**src/rtl/quad_decoder_if.sv**
```systemverilog
// Quadrature encoder bundle: raw pins in, debounced phase and step pulses out.
interface quad_decoder_if;
    logic       a;
    logic       b;
    logic       step_cw;
    logic       step_ccw;
    logic       err;
    logic [1:0] ab_db;

    modport master (output a, b, input step_cw, step_ccw, err, ab_db);
    modport slave  (input a, b, output step_cw, step_ccw, err, ab_db);
endinterface

```
**src/rtl/quad_decoder.sv**
```systemverilog
// Quadrature front end: per-pin synchroniser and debouncer, Gray-phase decode,
// sub-step accumulation into one-cycle cw/ccw/err pulses.
module quad_decoder #(
    parameter int unsigned DEBOUNCE_N      = 14,
    parameter int unsigned STEPS_PER_PULSE = 4
) (
    input  logic           clk,
    input  logic           rst,
    quad_decoder_if.slave  bus
);
    localparam int unsigned CNT_W = DEBOUNCE_N;
    localparam logic signed [3:0] STEPS = 4'(STEPS_PER_PULSE);

    logic [1:0]       s1, s2;
    logic [1:0]       db, db_nxt;
    logic [1:0]       prev;
    logic [CNT_W-1:0] cnt [2];
    logic [CNT_W-1:0] cnt_nxt [2];
    logic signed [3:0] sub, sub_step, sub_nxt;
    logic             cw_q, ccw_q, err_q;
    logic             cw_nxt, ccw_nxt, err_nxt;

    // Next position on the clockwise ring 01 -> 11 -> 10 -> 00 -> 01.
    function automatic logic [1:0] cw_next(input logic [1:0] p);
        case (p)
            2'b01:   cw_next = 2'b11;
            2'b11:   cw_next = 2'b10;
            2'b10:   cw_next = 2'b00;
            default: cw_next = 2'b01;
        endcase
    endfunction

    // Synchroniser runs through reset so db can track the pins while held.
    always_ff @(posedge clk) begin
        s1 <= {bus.a, bus.b};
        s2 <= s1;
    end

    // Debounce: commit only after 2^N consecutive differing samples.
    always_comb begin
        db_nxt = db;
        for (int i = 0; i < 2; i++) begin
            cnt_nxt[i] = '0;
            if (s2[i] != db[i]) begin
                if (cnt[i] == '1) db_nxt[i] = s2[i];
                else              cnt_nxt[i] = cnt[i] + CNT_W'(1);
            end
        end
    end

    // Phase decode and sub-step accumulation.
    always_comb begin
        sub_step = sub;
        sub_nxt  = sub;
        cw_nxt   = 1'b0;
        ccw_nxt  = 1'b0;
        err_nxt  = 1'b0;
        if (db != prev) begin
            if (db == cw_next(prev))      sub_step = sub + 4'sd1;
            else if (prev == cw_next(db)) sub_step = sub - 4'sd1;
            else                          err_nxt  = 1'b1;
        end
        if (err_nxt) begin
            sub_nxt = '0;
        end else if (sub_step == STEPS) begin
            cw_nxt  = 1'b1;
            sub_nxt = '0;
        end else if (sub_step == -STEPS) begin
            ccw_nxt = 1'b1;
            sub_nxt = '0;
        end else begin
            sub_nxt = sub_step;
        end
    end

    always_ff @(posedge clk) begin
        if (!rst) begin
            db     <= s2;
            prev   <= s2;
            cnt[0] <= '0;
            cnt[1] <= '0;
            sub    <= '0;
            cw_q   <= 1'b0;
            ccw_q  <= 1'b0;
            err_q  <= 1'b0;
        end else begin
            db     <= db_nxt;
            prev   <= db;
            cnt[0] <= cnt_nxt[0];
            cnt[1] <= cnt_nxt[1];
            sub    <= sub_nxt;
            cw_q   <= cw_nxt;
            ccw_q  <= ccw_nxt;
            err_q  <= err_nxt;
        end
    end

    assign bus.ab_db    = db;
    assign bus.step_cw  = cw_q;
    assign bus.step_ccw = ccw_q;
    assign bus.err      = err_q;
endmodule

```
**src/flat_wrapper.sv**
```systemverilog
// flat-port wrapper written by rule: the top's interface ports become plain ports
module quad_decoder_flat 
#(
    parameter int unsigned DEBOUNCE_N      = 14,
    parameter int unsigned STEPS_PER_PULSE = 4
)
  (clk, rst, bus_a, bus_b, bus_step_cw, bus_step_ccw, bus_err, bus_ab_db);
  quad_decoder_if bus_i ();
  input  logic clk;
  input  logic rst;
  input wire logic [$bits(bus_i.a)-1:0] bus_a;
  input wire logic [$bits(bus_i.b)-1:0] bus_b;
  output wire logic [$bits(bus_i.step_cw)-1:0] bus_step_cw;
  output wire logic [$bits(bus_i.step_ccw)-1:0] bus_step_ccw;
  output wire logic [$bits(bus_i.err)-1:0] bus_err;
  output wire logic [$bits(bus_i.ab_db)-1:0] bus_ab_db;
  assign bus_i.a = bus_a;
  assign bus_i.b = bus_b;
  assign bus_step_cw = bus_i.step_cw;
  assign bus_step_ccw = bus_i.step_ccw;
  assign bus_err = bus_i.err;
  assign bus_ab_db = bus_i.ab_db;
  quad_decoder #(.DEBOUNCE_N(DEBOUNCE_N), .STEPS_PER_PULSE(STEPS_PER_PULSE)) u_core (.clk(clk), .rst(rst), .bus(bus_i));
endmodule
```
**config.mk**
```make
export PLATFORM = asap7
export DESIGN_NAME = quad_decoder_flat
export DESIGN_NICKNAME = d
export VERILOG_FILES = /design/src/rtl/quad_decoder_if.sv /design/src/rtl/quad_decoder.sv /design/src/flat_wrapper.sv
export SDC_FILE = /design/constraint.sdc
export NUM_CORES = 1
export LEC_CHECK = 0
export BUFFER_PORTS_ARGS = -buffer_cell BUFx4_ASAP7_75t_R
export CORE_MARGIN = 1
export CORE_UTILIZATION = 40
export CORNER = WC
export DETAILED_ROUTE_END_ITERATION = 12
export PLACE_DENSITY = 0.55
export RECOVER_POWER = 100
export SETUP_SLACK_MARGIN = 10.0
export SLEW_MARGIN = 10
export SYNTH_ARGS = -nofsm -noshare
export SYNTH_HDL_FRONTEND = slang
export SYNTH_SLANG_ARGS = --single-unit
```
**constraint.sdc**
```tcl
# times in ps, capacitances in fF
create_clock -name clk -period 655 [get_ports clk]
set_clock_uncertainty 20 [all_clocks]
set_input_delay 65.5 -clock clk [delete_from_list [all_inputs] [get_ports clk]]
set_output_delay 65.5 -clock clk [all_outputs]
set_load 10 [all_outputs]
```
## Word level (Yosys, flattened, before mapping)

Memories as Yosys holds them, arrays and structs flattened.
Cells that the tools add are included.

| word-level totals | value |
|---|---|
| bits in registers | 15 |
| bits in writable memories | 28 |
| input port bits | 4 |
| output and inout bits | 5 |
| word-level logic and storage cells | 68 |
| memories kept | 1 |

| cells by class | value |
|---|---|
| $add $sub $neg | 4 |
| equality and inequality tests | 19 |
| multiplexer cells | 27 |
| bitwise gates (word level) | 3 |
| reductions and logical operators | 5 |

Memories:

| name | words | bits a word | rd ports | clocked after memory_dff | write ports | line | RTL |
|---|---|---|---|---|---|---|---|
| u_core.cnt | 2 | 14 | 2 | 0 | 2 | quad_decoder.sv:17 | `logic [CNT_W-1:0] cnt [2];` |

Operators by type and width:

| cell | number |
|---|---|
| 2-to-1 mux 14 bit | 6 |
| adder 14 x 1 -> 14 bit, second input constant | 2 |
| == test 14 bit, second input constant | 2 |
| 2-to-1 mux 4 bit | 3 |
| case mux 2 bit (3 select lines) | 2 |
| 2-to-1 mux 1 bit | 11 |
| 2-to-1 mux 2 bit | 5 |
| == test 2 bit, second input constant | 4 |
| inequality test 2 x 1 -> 1 bit, second input constant | 4 |
| adder 4 x 2 -> 4 bit, second input constant | 1 |
| == test 2 x 1 -> 1 bit, second input constant | 2 |
| == test 2 bit | 2 |
| == test 4 x 3 -> 1 bit, second input constant | 1 |
| == test 4 bit, second input constant | 1 |
| AND reduction 2 bit | 2 |
| OR reduction 4 bit | 1 |
| subtractor 4 x 2 -> 4 bit, second input constant | 1 |
| OR reduction 3 bit | 1 |
| inequality test 1 bit | 2 |
| inequality test 2 bit | 1 |
| OR 1 bit | 2 |
| OR reduction 2 bit | 1 |
| NOT 1 bit | 1 |

## Longest topological paths before layout

Gate-level depths: netlist of the first run.

| logic depth | value |
|---|---|
| word-level depth | 12 |
| gate-level depth with buffers | 7 |
| mapped depth without buffers | 5 |

## Worst setup path after synthesis of the first run

OpenSTA, ideal clock, no wires.

| timing path | value |
|---|---|
| path kind | reg-to-reg |
| from | mem u_core.cnt[0][14] (netlist name) |
| to | mem u_core.cnt[0][21] (netlist name) |
| library setup time | 7.9 ps |
| arrival time | 498.6 ps |
| data required time | 627.1 ps |
| path slack | 128.5 ps |
| stages on the path, launching flop included | 8 |
| buffers on the path | 2 |
| cells stage by stage | DFFHQNx1 > OR4x1 > BUFx6f > OR4x2 > OR4x1 > OA21x2 > OA211x2 > BUFx6f |

RTL lines:

| item | line |
|---|---|
| from (decl) | quad_decoder.sv:17 |

==> results.py, run 1 <==
metrics = {
    "drt": {
        "avgRoutedWirePerCell_um": 1.35,
        "final_antenna_net_count": 0,
        "dr.pass1.iters": 2,
        "initialDrtViolationCount": 33,
        "drcViolationCount": 0,
        "wl_um": 348,
        "vias": 1493,
        "via_per_inst": 5.79,
    },
    "sta": {
        "finalHoldViolCount": 0,
        "fmax_ghz": 1.88,
        "post-route-min-period_ps": 532,
        "rsz0062_at_grt": "false",
        "slew-limit-headroom": 0.707,
        "fin_crit_sh": 0.812,
        "setup_viol": 0,
        "whs_ps": 6.52,
        "worst_pin_slew_ps": 93.9,
        "tns_ps": 0,
        "setup_ws_ps": 123,
        "final_max_slew_viol_count": 0,
    },
    "setup_path": {
        "cp.required_ps": 718,
        "worstPathArrival_ps": 595,
        "critical_path_class": "flop to flop",
        "critical_path.max_fanout": 9,
        "end_kind": "flop",
        "start_kind": "flop",
        "cp-startpoint": "u_core.cnt[0][14]$_SDFF_PP0_",
        "r2r-start": "u_core.cnt[0][14]$_SDFF_PP0_",
    },
    "power_and_ir_drop": {
        "p_sw_frac": 0.253,
        "irDropWorstVdd_mv": 1.38,
        "power_per_cell_area_nw_per_um2": 4610,
        "intPower_uw": 102,
        "power_leakage_uw": 0.338,
        "p_clk_frac": 0.308,
        "switchingPower_uw": 34.5,
        "seqPwrFrac": 0.503,
        "power_frac_comb": 0.188,
    },
    "clocking": {
        "cts_buffer_depth": 2,
        "cts_root_buffer": "BUFx2",
        "clock-sinks": 43,
        "cts_buffers": 5,
        "cts_resized": 0,
        "clk_latency_ps": 82,
        "clk_pin_slew_ps": 60,
        "cts_tree": "done",
        "cts_setup_buffers": 0,
        "h-tree-depth": 2,
        "cts_hold_buffers": 4,
    },
    "global_routing": {
        "grt_usage": 0.0460,
        "grt.overflow.total": 0,
        "grt_first_pass_wirelength_um": 603,
        "grt_pass1_vias": 1448,
        "grt_max_degree": 14,
    },
    "synthesis": {
        "synth_top_area_share": 0.475,
        "syn_area_per_cell_sq_um": 0.144,
        "synth_area_sq_um": 26.4,
        "synth_seq_cells": 43,
        "synthCells": 184,
        "synthTopCellsByArea": "DFFHQNx1, AND3x1, NAND2x1, XOR2x2, XNOR2x2",
        "yosysSeqAreaShare": 0.475,
        "synth_top_area_cell": "DFFHQNx1",
        "syn_nets": 188,
        "yosys.cell_types.count": 26,
        "yosys_warnings": 1,
    },
    "floorplan": {
        "die_height_um": 10.1,
        "boundaryPins": 9,
        "floorplan.initialDensity": 0.417,
        "rows": 29,
        "die_x_um": 10.1,
        "core_sq_um": 63.4,
        "dieArea_sq_um": 103,
    },
    "placement": {
        "place_congestion": 0.508,
        "dpl-instance-area_sq_um": 28.5,
        "port-buffer-count": 8,
        "post-place-ws_ps": 127,
        "place_hpwl_um": 264,
    },
    "cells_and_area": {
        "stdcell_area_sq_um": 29.7,
        "syn_to_final_growth_pct": 12.3,
        "nets": 203,
        "antenna_cells": 0,
        "layout-drive-gt1-share": 0.310,
    },
    "status": {
        "status": "finished clean",
    },
    "worst_hold_path": {
        "worstHoldStart": "rst",
        "hold_path_class": "input pin to flop",
    },
    "run": {
        "drv_cap": 0,
    },
}
==> synth_stat cells, drive strengths merged <==
cell	number
NAND2	20
AOI21	2
XOR2	10
AND5	1
OR5	1
NOR2	1
NOR3	1
AND4	2
AND3	27
XNOR2	7
AND2	12
AO21	3
OR2	6
OA21	4
AO22	1
OAI21	6
DFFHQN	43
INV	13
OR3	10
AOI22	1
OR4	7
BUF	4
OA211	2
==> layer usage <==
| layer | global-route usage | up-vias | wire length, um |
|---|---|---|---|
| M7 | 0 | - | 0 |
| M6 | 0 | 0 | 0 |
| M5 | 0.0139 | 0 | 6 |
| M4 | 0.0215 | 8 | 19 |
| M3 | 0.0877 | 28 | 167 |
| M2 | 0.102 | 808 | 155 |
| M1 | - | 649 | - |
==> power groups by stage <==
stage               combinational (uW)  sequential, uW  clock, uW
floorplan                         23.4            70.7          0
global placement                  25.4            71.3          0
detailed placement                25.8            71.4          0
CTS                               26.2            68.8       42.8
global route                      26.9            69.2       44.4
finish                            25.7            68.8       42.2
==> kinds of logic (layout without fill, tap and decap cells) <==
family,after synthesis,in the layout,share of synthesized area
compound gates,19,19,0.0800
simple gates,88,88,0.304
flops,43,43,0.475
buf+inv,17,33,0.0381
xor+xnor,17,17,0.103
==> layout by cell type, fill, tap and decap left out <==
master,synthesis,final
AO22x1,1,1
OAI21x1,6,6
DFFHQNx1,43,43
OA21x2,4,4
AND3x1,27,27
OR4x2,1,1
NOR2x1,1,1
BUFx4f,0,2
XNOR2x2,7,7
BUFx24,0,1
OA211x2,2,2
AND4x1,2,2
OR2x4,2,2
NAND2x1,20,20
XOR2x2,10,10
NOR3x1,1,1
AOI21x1,2,2
BUFx2,2,14
BUFx4,0,3
AND2x2,12,12
OR3x1,10,10
INVx1,13,13
AO21x1,3,3
AND5x1,1,1
AOI22x1,1,1
OR2x2,4,4
OR5x1,1,1
OR4x1,6,6
==> stage by stage <==
stage / total power (uW) / utilization / std cells
4_1_cts: 138 / 0.470 / 258
5_1_grt: 140 / 0.468 / 258
2_1_floorplan: 94.1 / - / 184
6_report: 137 / 0.468 / 258
3_5_place_dp: 97.2 / 0.449 / 246
3_3_place_gp: 96.7 / 0.449 / 246
==> cell type report <==
type / count / area, sq um
clock buffers: 8 / 1.04
fillers: 314 / 33.8
inverters: 13 / 0.569
multi-input cells: 124 / 12.9
flip-flops and latches: 43 / 12.5
well taps: 58 / 1.69
repair buffers: 12 / 0.962
==> worst paths after layout <==
check                                                     to  slack (ps)  depth (start not counted)
worst min register to register          u_core.s2[1]$_DFF_P_          43                          1
worst min-delay path            u_core.cnt[0][14]$_SDFF_PP0_           7                          2
worst max-delay path            u_core.cnt[0][21]$_SDFF_PP0_         123                          5
worst max register to register  u_core.cnt[0][21]$_SDFF_PP0_         123                          5
==> flip-flops by register name, summed over array words and instances (netlist names) <==
signal and count:
u_core.bus.step_ccw 1, u_core.cnt 28, u_core.bus.err 1, u_core.bus.step_cw 1
u_core.sub 4, u_core.bus.ab_db 2, u_core.s2 2, u_core.prev 2
u_core.s1 2
==> critical path, stage by stage (launching register included) <==
cell and delay, ps:
DFFHQNx1 115, OR4x1 97, OR4x2 91, OR4x1 84
OA21x2 63, OA211x2 61
(Power assumes the default switching activity.)
==> run 2, diff against run 1 <==
PLACE_DENSITY = 0.57   (was 0.55)
clock period = 470 ps   (was 655 ps; I/O delays follow)
==> results.py, run 2 (synthesis gave the netlist of run 1 again) <==
metrics = {
    "power_and_ir_drop": {
        "irDropWorstVdd_mv": 1.43,
        "p_clk_frac": 0.293,
        "p_sw_frac": 0.263,
        "seqPwrFrac": 0.505,
        "power_leakage_uw": 0.364,
        "switchingPower_uw": 49.5,
        "power_frac_comb": 0.203,
        "power_per_cell_area_nw_per_um2": 6070,
        "intPower_uw": 138,
    },
    "drt": {
        "wl_m2_um": 148,
        "via_per_inst": 5.81,
        "initialDrtViolationCount": 29,
        "wl_um": 371,
        "vias": 1616,
        "drcViolationCount": 0,
        "wl_m3_um": 190,
        "dr.pass1.iters": 2,
        "wl_m4_um": 23,
        "avgRoutedWirePerCell_um": 1.33,
        "final_antenna_net_count": 0,
    },
    "run": {
        "drv_cap": 0,
    },
    "floorplan": {
        "core_sq_um": 63.4,
        "die_x_um": 10.1,
        "rows": 29,
        "dieArea_sq_um": 103,
        "floorplan.initialDensity": 0.417,
        "boundaryPins": 9,
        "die_height_um": 10.1,
    },
    "global_routing": {
        "grt_usage": 0.0490,
        "grt_pass1_vias": 1553,
        "grt_max_degree": 15,
        "grt.overflow.total": 0,
        "grt_first_pass_wirelength_um": 639,
    },
    "setup_path": {
        "cp_common_cell": "OR4x1",
        "crit_path_top_delay_cell": "DFFHQNx1",
        "end_kind": "flop",
        "critical_path.max_fanout": 9,
        "cpLargestDelayFamily": "simple AND/OR/NAND/NOR gates",
        "worstPathArrival_ps": 517,
        "critical_path_class": "flop to flop",
        "path_buf_inv": 0,
        "path_cells": "OR4x1 -> OR4x2 -> OR4x1 -> OA21x2 -> OA211x2",
        "crit_path_max_incr_delay_ps": 93,
        "start_kind": "flop",
        "cp.required_ps": 537,
    },
    "clocking": {
        "cts_buffer_depth": 2,
        "clk_pin_slew_ps": 63,
        "cts_tree": "done",
        "cts_resized": 0,
        "cts_root_buffer": "BUFx2",
        "clk_latency_ps": 83,
        "h-tree-depth": 2,
        "cts_buffers": 5,
        "clock-sinks": 43,
    },
    "cells_and_area": {
        "largest_reg_flops": 28,
        "layout_common_cells": "DFFHQNx1, BUFx2, AND3x1",
        "stdcell_area_sq_um": 31.0,
        "final_common_cell": "DFFHQNx1",
        "top_regs": "u_core.cnt x28, u_core.sub x4",
        "layout-drive-gt1-share": 0.373,
        "antenna_cells": 0,
        "fin_cells": 278,
        "regMostFlops": "u_core.cnt",
        "syn_to_final_growth_pct": 17.5,
        "nets": 223,
    },
    "sta": {
        "final_max_slew_viol_count": 0,
        "post-route-min-period_ps": 450,
        "fin_crit_sh": 0.958,
        "finalHoldViolCount": 0,
        "rsz0062_at_grt": "false",
        "setup_viol": 0,
        "fmax_ghz": 2.22,
        "tns_ps": 0,
        "worst_pin_slew_ps": 97.6,
        "slew-limit-headroom": 0.695,
    },
    "placement": {
        "place_congestion": 0.566,
        "place_inst": 262,
        "dpl-instance-area_sq_um": 29.7,
        "port-buffer-count": 8,
        "place_hpwl_um": 280,
    },
    "worst_hold_path": {
        "hold_path_class": "input pin to flop",
    },
    "status": {
        "status": "finished clean",
    },
}
run 2: repair_timing:
item	4_1_cts	5_1_grt
hold endpoints to repair	7	0
setup buffers	0	1
hold buffers	7	0
setup endpoints to repair	0	1
run 2: power by group through the flow:
stage	clock network, uW	registers, uW	logic (uW)
final	55.1	95.0	38.2
after global routing	58.6	95.5	39.9
after CTS	56.0	95.0	38.7
after detailed placement	0	98.6	37.8
after global placement	0	98.4	37.1
after floorplan	0	98.5	32.6
run 2: worst paths after layout:
kind                                                    from  slack (ps)                            to  depth (start not counted)
worst max register to register  u_core.cnt[0][20]$_SDFF_PP0_          20  u_core.cnt[0][21]$_SDFF_PP0_                          5
worst min-delay path                                     rst          12     u_core.bus.err$_SDFF_PN0_                          3
worst max-delay path            u_core.cnt[0][20]$_SDFF_PP0_          20  u_core.cnt[0][21]$_SDFF_PP0_                          5
worst min register to register          u_core.s1[0]$_DFF_P_          42          u_core.s2[0]$_DFF_P_                          1
run 2: cell type report:
type / instances / area (sq um)
clock inverters: 2 / 0.146
multi-input cells: 124 / 12.9
well taps: 58 / 1.69
clock buffers: 6 / 0.802
repair buffers: 32 / 2.42
inverters: 13 / 0.569
fillers: 306 / 32.4
flip-flops and latches: 43 / 12.5
run 2: stage by stage:
step            util  hold WS, ps  worst slack (ps)  total power (uW)
2_1_floorplan      -         11.0             -52.9               131
3_3_place_gp   0.468         43.0              23.3               135
3_5_place_dp   0.468         43.1              16.7               136
4_1_cts        0.491         9.97              14.6               190
5_1_grt        0.489         6.75              10.4               194
6_report       0.489         12.2              19.8               188
run 2: layer usage:
metal,share of wire,global-route usage
M2,0.40,0.100
M3,0.51,0.103
M4,0.062,0.0195
M5,0.019,0.0144
M6,0,0
M7,0,0
run 2: tightest hold or removal path, delay by kind of cell:
kind	cells	cell delay (ps)
buffers and inverters	2	71
AND/OR/NAND/NOR	1	27
==> run 3, diff against run 2 <==
--- a/config.mk
+++ b/config.mk
@@ -11,5 +11,4 @@
 export CORNER = WC
 export DETAILED_ROUTE_END_ITERATION = 12
-export PLACE_DENSITY = 0.57
 export RECOVER_POWER = 100
 export SETUP_SLACK_MARGIN = 10.0
==> constraint.sdc (replaced) <==
# times in ps, capacitances in fF
create_clock -name clk -period 470 [get_ports clk]
set_clock_uncertainty 20 [all_clocks]
set_input_delay 94 -clock clk [delete_from_list [all_inputs] [get_ports clk]]
set_output_delay 94 -clock clk [all_outputs]
set_load 10 [all_outputs]
==> results.py, run 3 (synthesis gave the netlist of run 1 again) <==
metrics = {
    "clocking": {
        "cts_root_buffer": "BUFx2",
        "cts_tree": "done",
        "cts_buffer_depth": 2,
        "clk_pin_slew_ps": 76,
        "h-tree-depth": 2,
        "cts_resized": 0,
        "clk_latency_ps": 88,
        "clock-sinks": 43,
        "cts_buffers": 5,
    },
    "cells_and_area": {
        "syn_to_final_growth_pct": 17.2,
        "nets": 222,
        "regMostFlops": "u_core.cnt",
        "layout_common_cells": "DFFHQNx1, BUFx2, AND3x1",
        "final_common_cell": "DFFHQNx1",
        "antenna_cells": 0,
        "largest_reg_flops": 28,
        "top_regs": "u_core.cnt x28, u_core.sub x4",
        "layout-drive-gt1-share": 0.370,
    },
    "sta": {
        "tns_ps": 0,
        "setup_viol": 0,
        "worst_pin_slew_ps": 81.9,
        "slew-limit-headroom": 0.744,
        "rsz0062_at_grt": "false",
        "whs_ps": 11.1,
        "fin_crit_sh": 0.955,
        "final_max_slew_viol_count": 0,
        "post-route-min-period_ps": 449,
        "fmax_ghz": 2.23,
        "setup_ws_ps": 21.4,
        "finalHoldViolCount": 0,
    },
    "setup_path": {
        "start_kind": "flop",
        "path_cells": "OR4x1 -> OR4x2 -> OR4x1 -> OA21x2 -> OA211x2",
        "crit_path_top_delay_cell": "DFFHQNx1",
        "worstPathArrival_ps": 525,
        "cp_common_cell": "OR4x1",
        "critical_path.max_fanout": 6,
        "cp.required_ps": 546,
        "crit_path_max_incr_delay_ps": 98,
        "end_kind": "flop",
        "critical_path_class": "flop to flop",
    },
    "drt": {
        "initialDrtViolationCount": 18,
        "vias": 1635,
        "final_antenna_net_count": 0,
        "dr.pass1.iters": 2,
        "via_per_inst": 5.90,
        "avgRoutedWirePerCell_um": 1.39,
        "wl_um": 384,
        "drcViolationCount": 0,
    },
    "floorplan": {
        "floorplan.initialDensity": 0.417,
        "die_height_um": 10.1,
        "rows": 29,
        "boundaryPins": 9,
        "dieArea_sq_um": 103,
        "die_x_um": 10.1,
        "core_sq_um": 63.4,
    },
    "global_routing": {
        "grt_usage": 0.0508,
        "grt_pass1_vias": 1649,
        "grt_max_degree": 17,
        "grt.overflow.total": 0,
        "grt_first_pass_wirelength_um": 671,
    },
    "power_and_ir_drop": {
        "irDropWorstVdd_mv": 1.57,
        "p_total_uw": 178,
        "switchingPower_uw": 53.4,
        "power_leakage_uw": 0.359,
        "seqPwrFrac": 0.533,
        "p_sw_frac": 0.300,
        "power_frac_comb": 0.215,
        "intPower_uw": 124,
        "power_per_cell_area_nw_per_um2": 5760,
        "p_clk_frac": 0.252,
    },
    "run": {
        "drv_cap": 0,
    },
    "placement": {
        "port-buffer-count": 8,
        "place_congestion": 0.559,
        "post-place-ws_ps": 15.9,
        "place_hpwl_um": 285,
    },
    "status": {
        "status": "finished clean",
    },
    "worst_hold_path": {
        "hold_path_class": "input pin to flop",
    },
}
## run 3: changes by cell type in the layout (fill, tap and decap cells not counted), sizes merged
cell / previous run / this run
BUF: 38 / 35
OA21: 4 / 5
CKINVDC: 0 / 1
## run 3: routing by layer
metal / wire length (um) / global-route usage
M7: 0 / 0
M6: 0 / 0
M5: 8 / 0.0169
M4: 20 / 0.0199
M3: 205 / 0.109
M2: 149 / 0.101
## run 3: layout make-up
| cell class | count | area [sq um] |
|---|---|---|
| Inverter | 13 | 0.569 |
| Clock inverter | 3 | 0.539 |
| Clock buffer | 5 | 0.365 |
| Tap cell | 58 | 1.69 |
| Sequential cell | 43 | 12.5 |
| Timing Repair Buffer | 30 | 2.27 |
| Multi-Input combinational cell | 125 | 13.0 |
| Fill cell | 315 | 32.5 |
## run 3: path summary, 6_finish.rpt
kind | start | to | slack, ps | depth (start not counted)
setup / recovery | u_core.cnt[0][20]$_SDFF_PP0_ | u_core.cnt[0][21]$_SDFF_PP0_ | 21 | 5
hold / removal | bus_b | u_core.s1[0]$_DFF_P_ | 11 | 2
setup reg to reg | u_core.cnt[0][20]$_SDFF_PP0_ | u_core.cnt[0][21]$_SDFF_PP0_ | 21 | 5
hold reg to reg | u_core.s1[0]$_DFF_P_ | u_core.s2[0]$_DFF_P_ | 41 | 1
## run 3: power groups by stage
| stage | Combinational (uW) | Sequential [uW] | Clock, uW |
|---|---|---|---|
| floorplan | 32.6 | 98.5 | 0 |
| global placement | 37.4 | 98.2 | 0 |
| detailed placement | 38.2 | 98.4 | 0 |
| CTS | 38.6 | 94.9 | 45.9 |
| global route | 39.9 | 95.4 | 48.3 |
| finish | 38.3 | 94.9 | 45.0 |
## run 3: stage by stage
step	area (sq um)	cells	util
floorplan	26.4	184	-
global placement	29.7	263	0.469
detailed placement	29.7	263	0.469
CTS	30.8	273	0.485
global route	31.0	277	0.488
finish	31.0	277	0.488
## run 3: critical path, delay by kind of cell, from the launching register on
family	cells	cell delay, ps
AND/OR/NAND/NOR	3	226
flip-flops	1	98
AO/OA/AOI/OAI	2	112
## run 3: what timing repair did
action,in CTS,in global routing
setup endpoints to repair,0,1
setup buffers,0,3
hold buffers,2,0
endpoints found under the hold margin,2,0
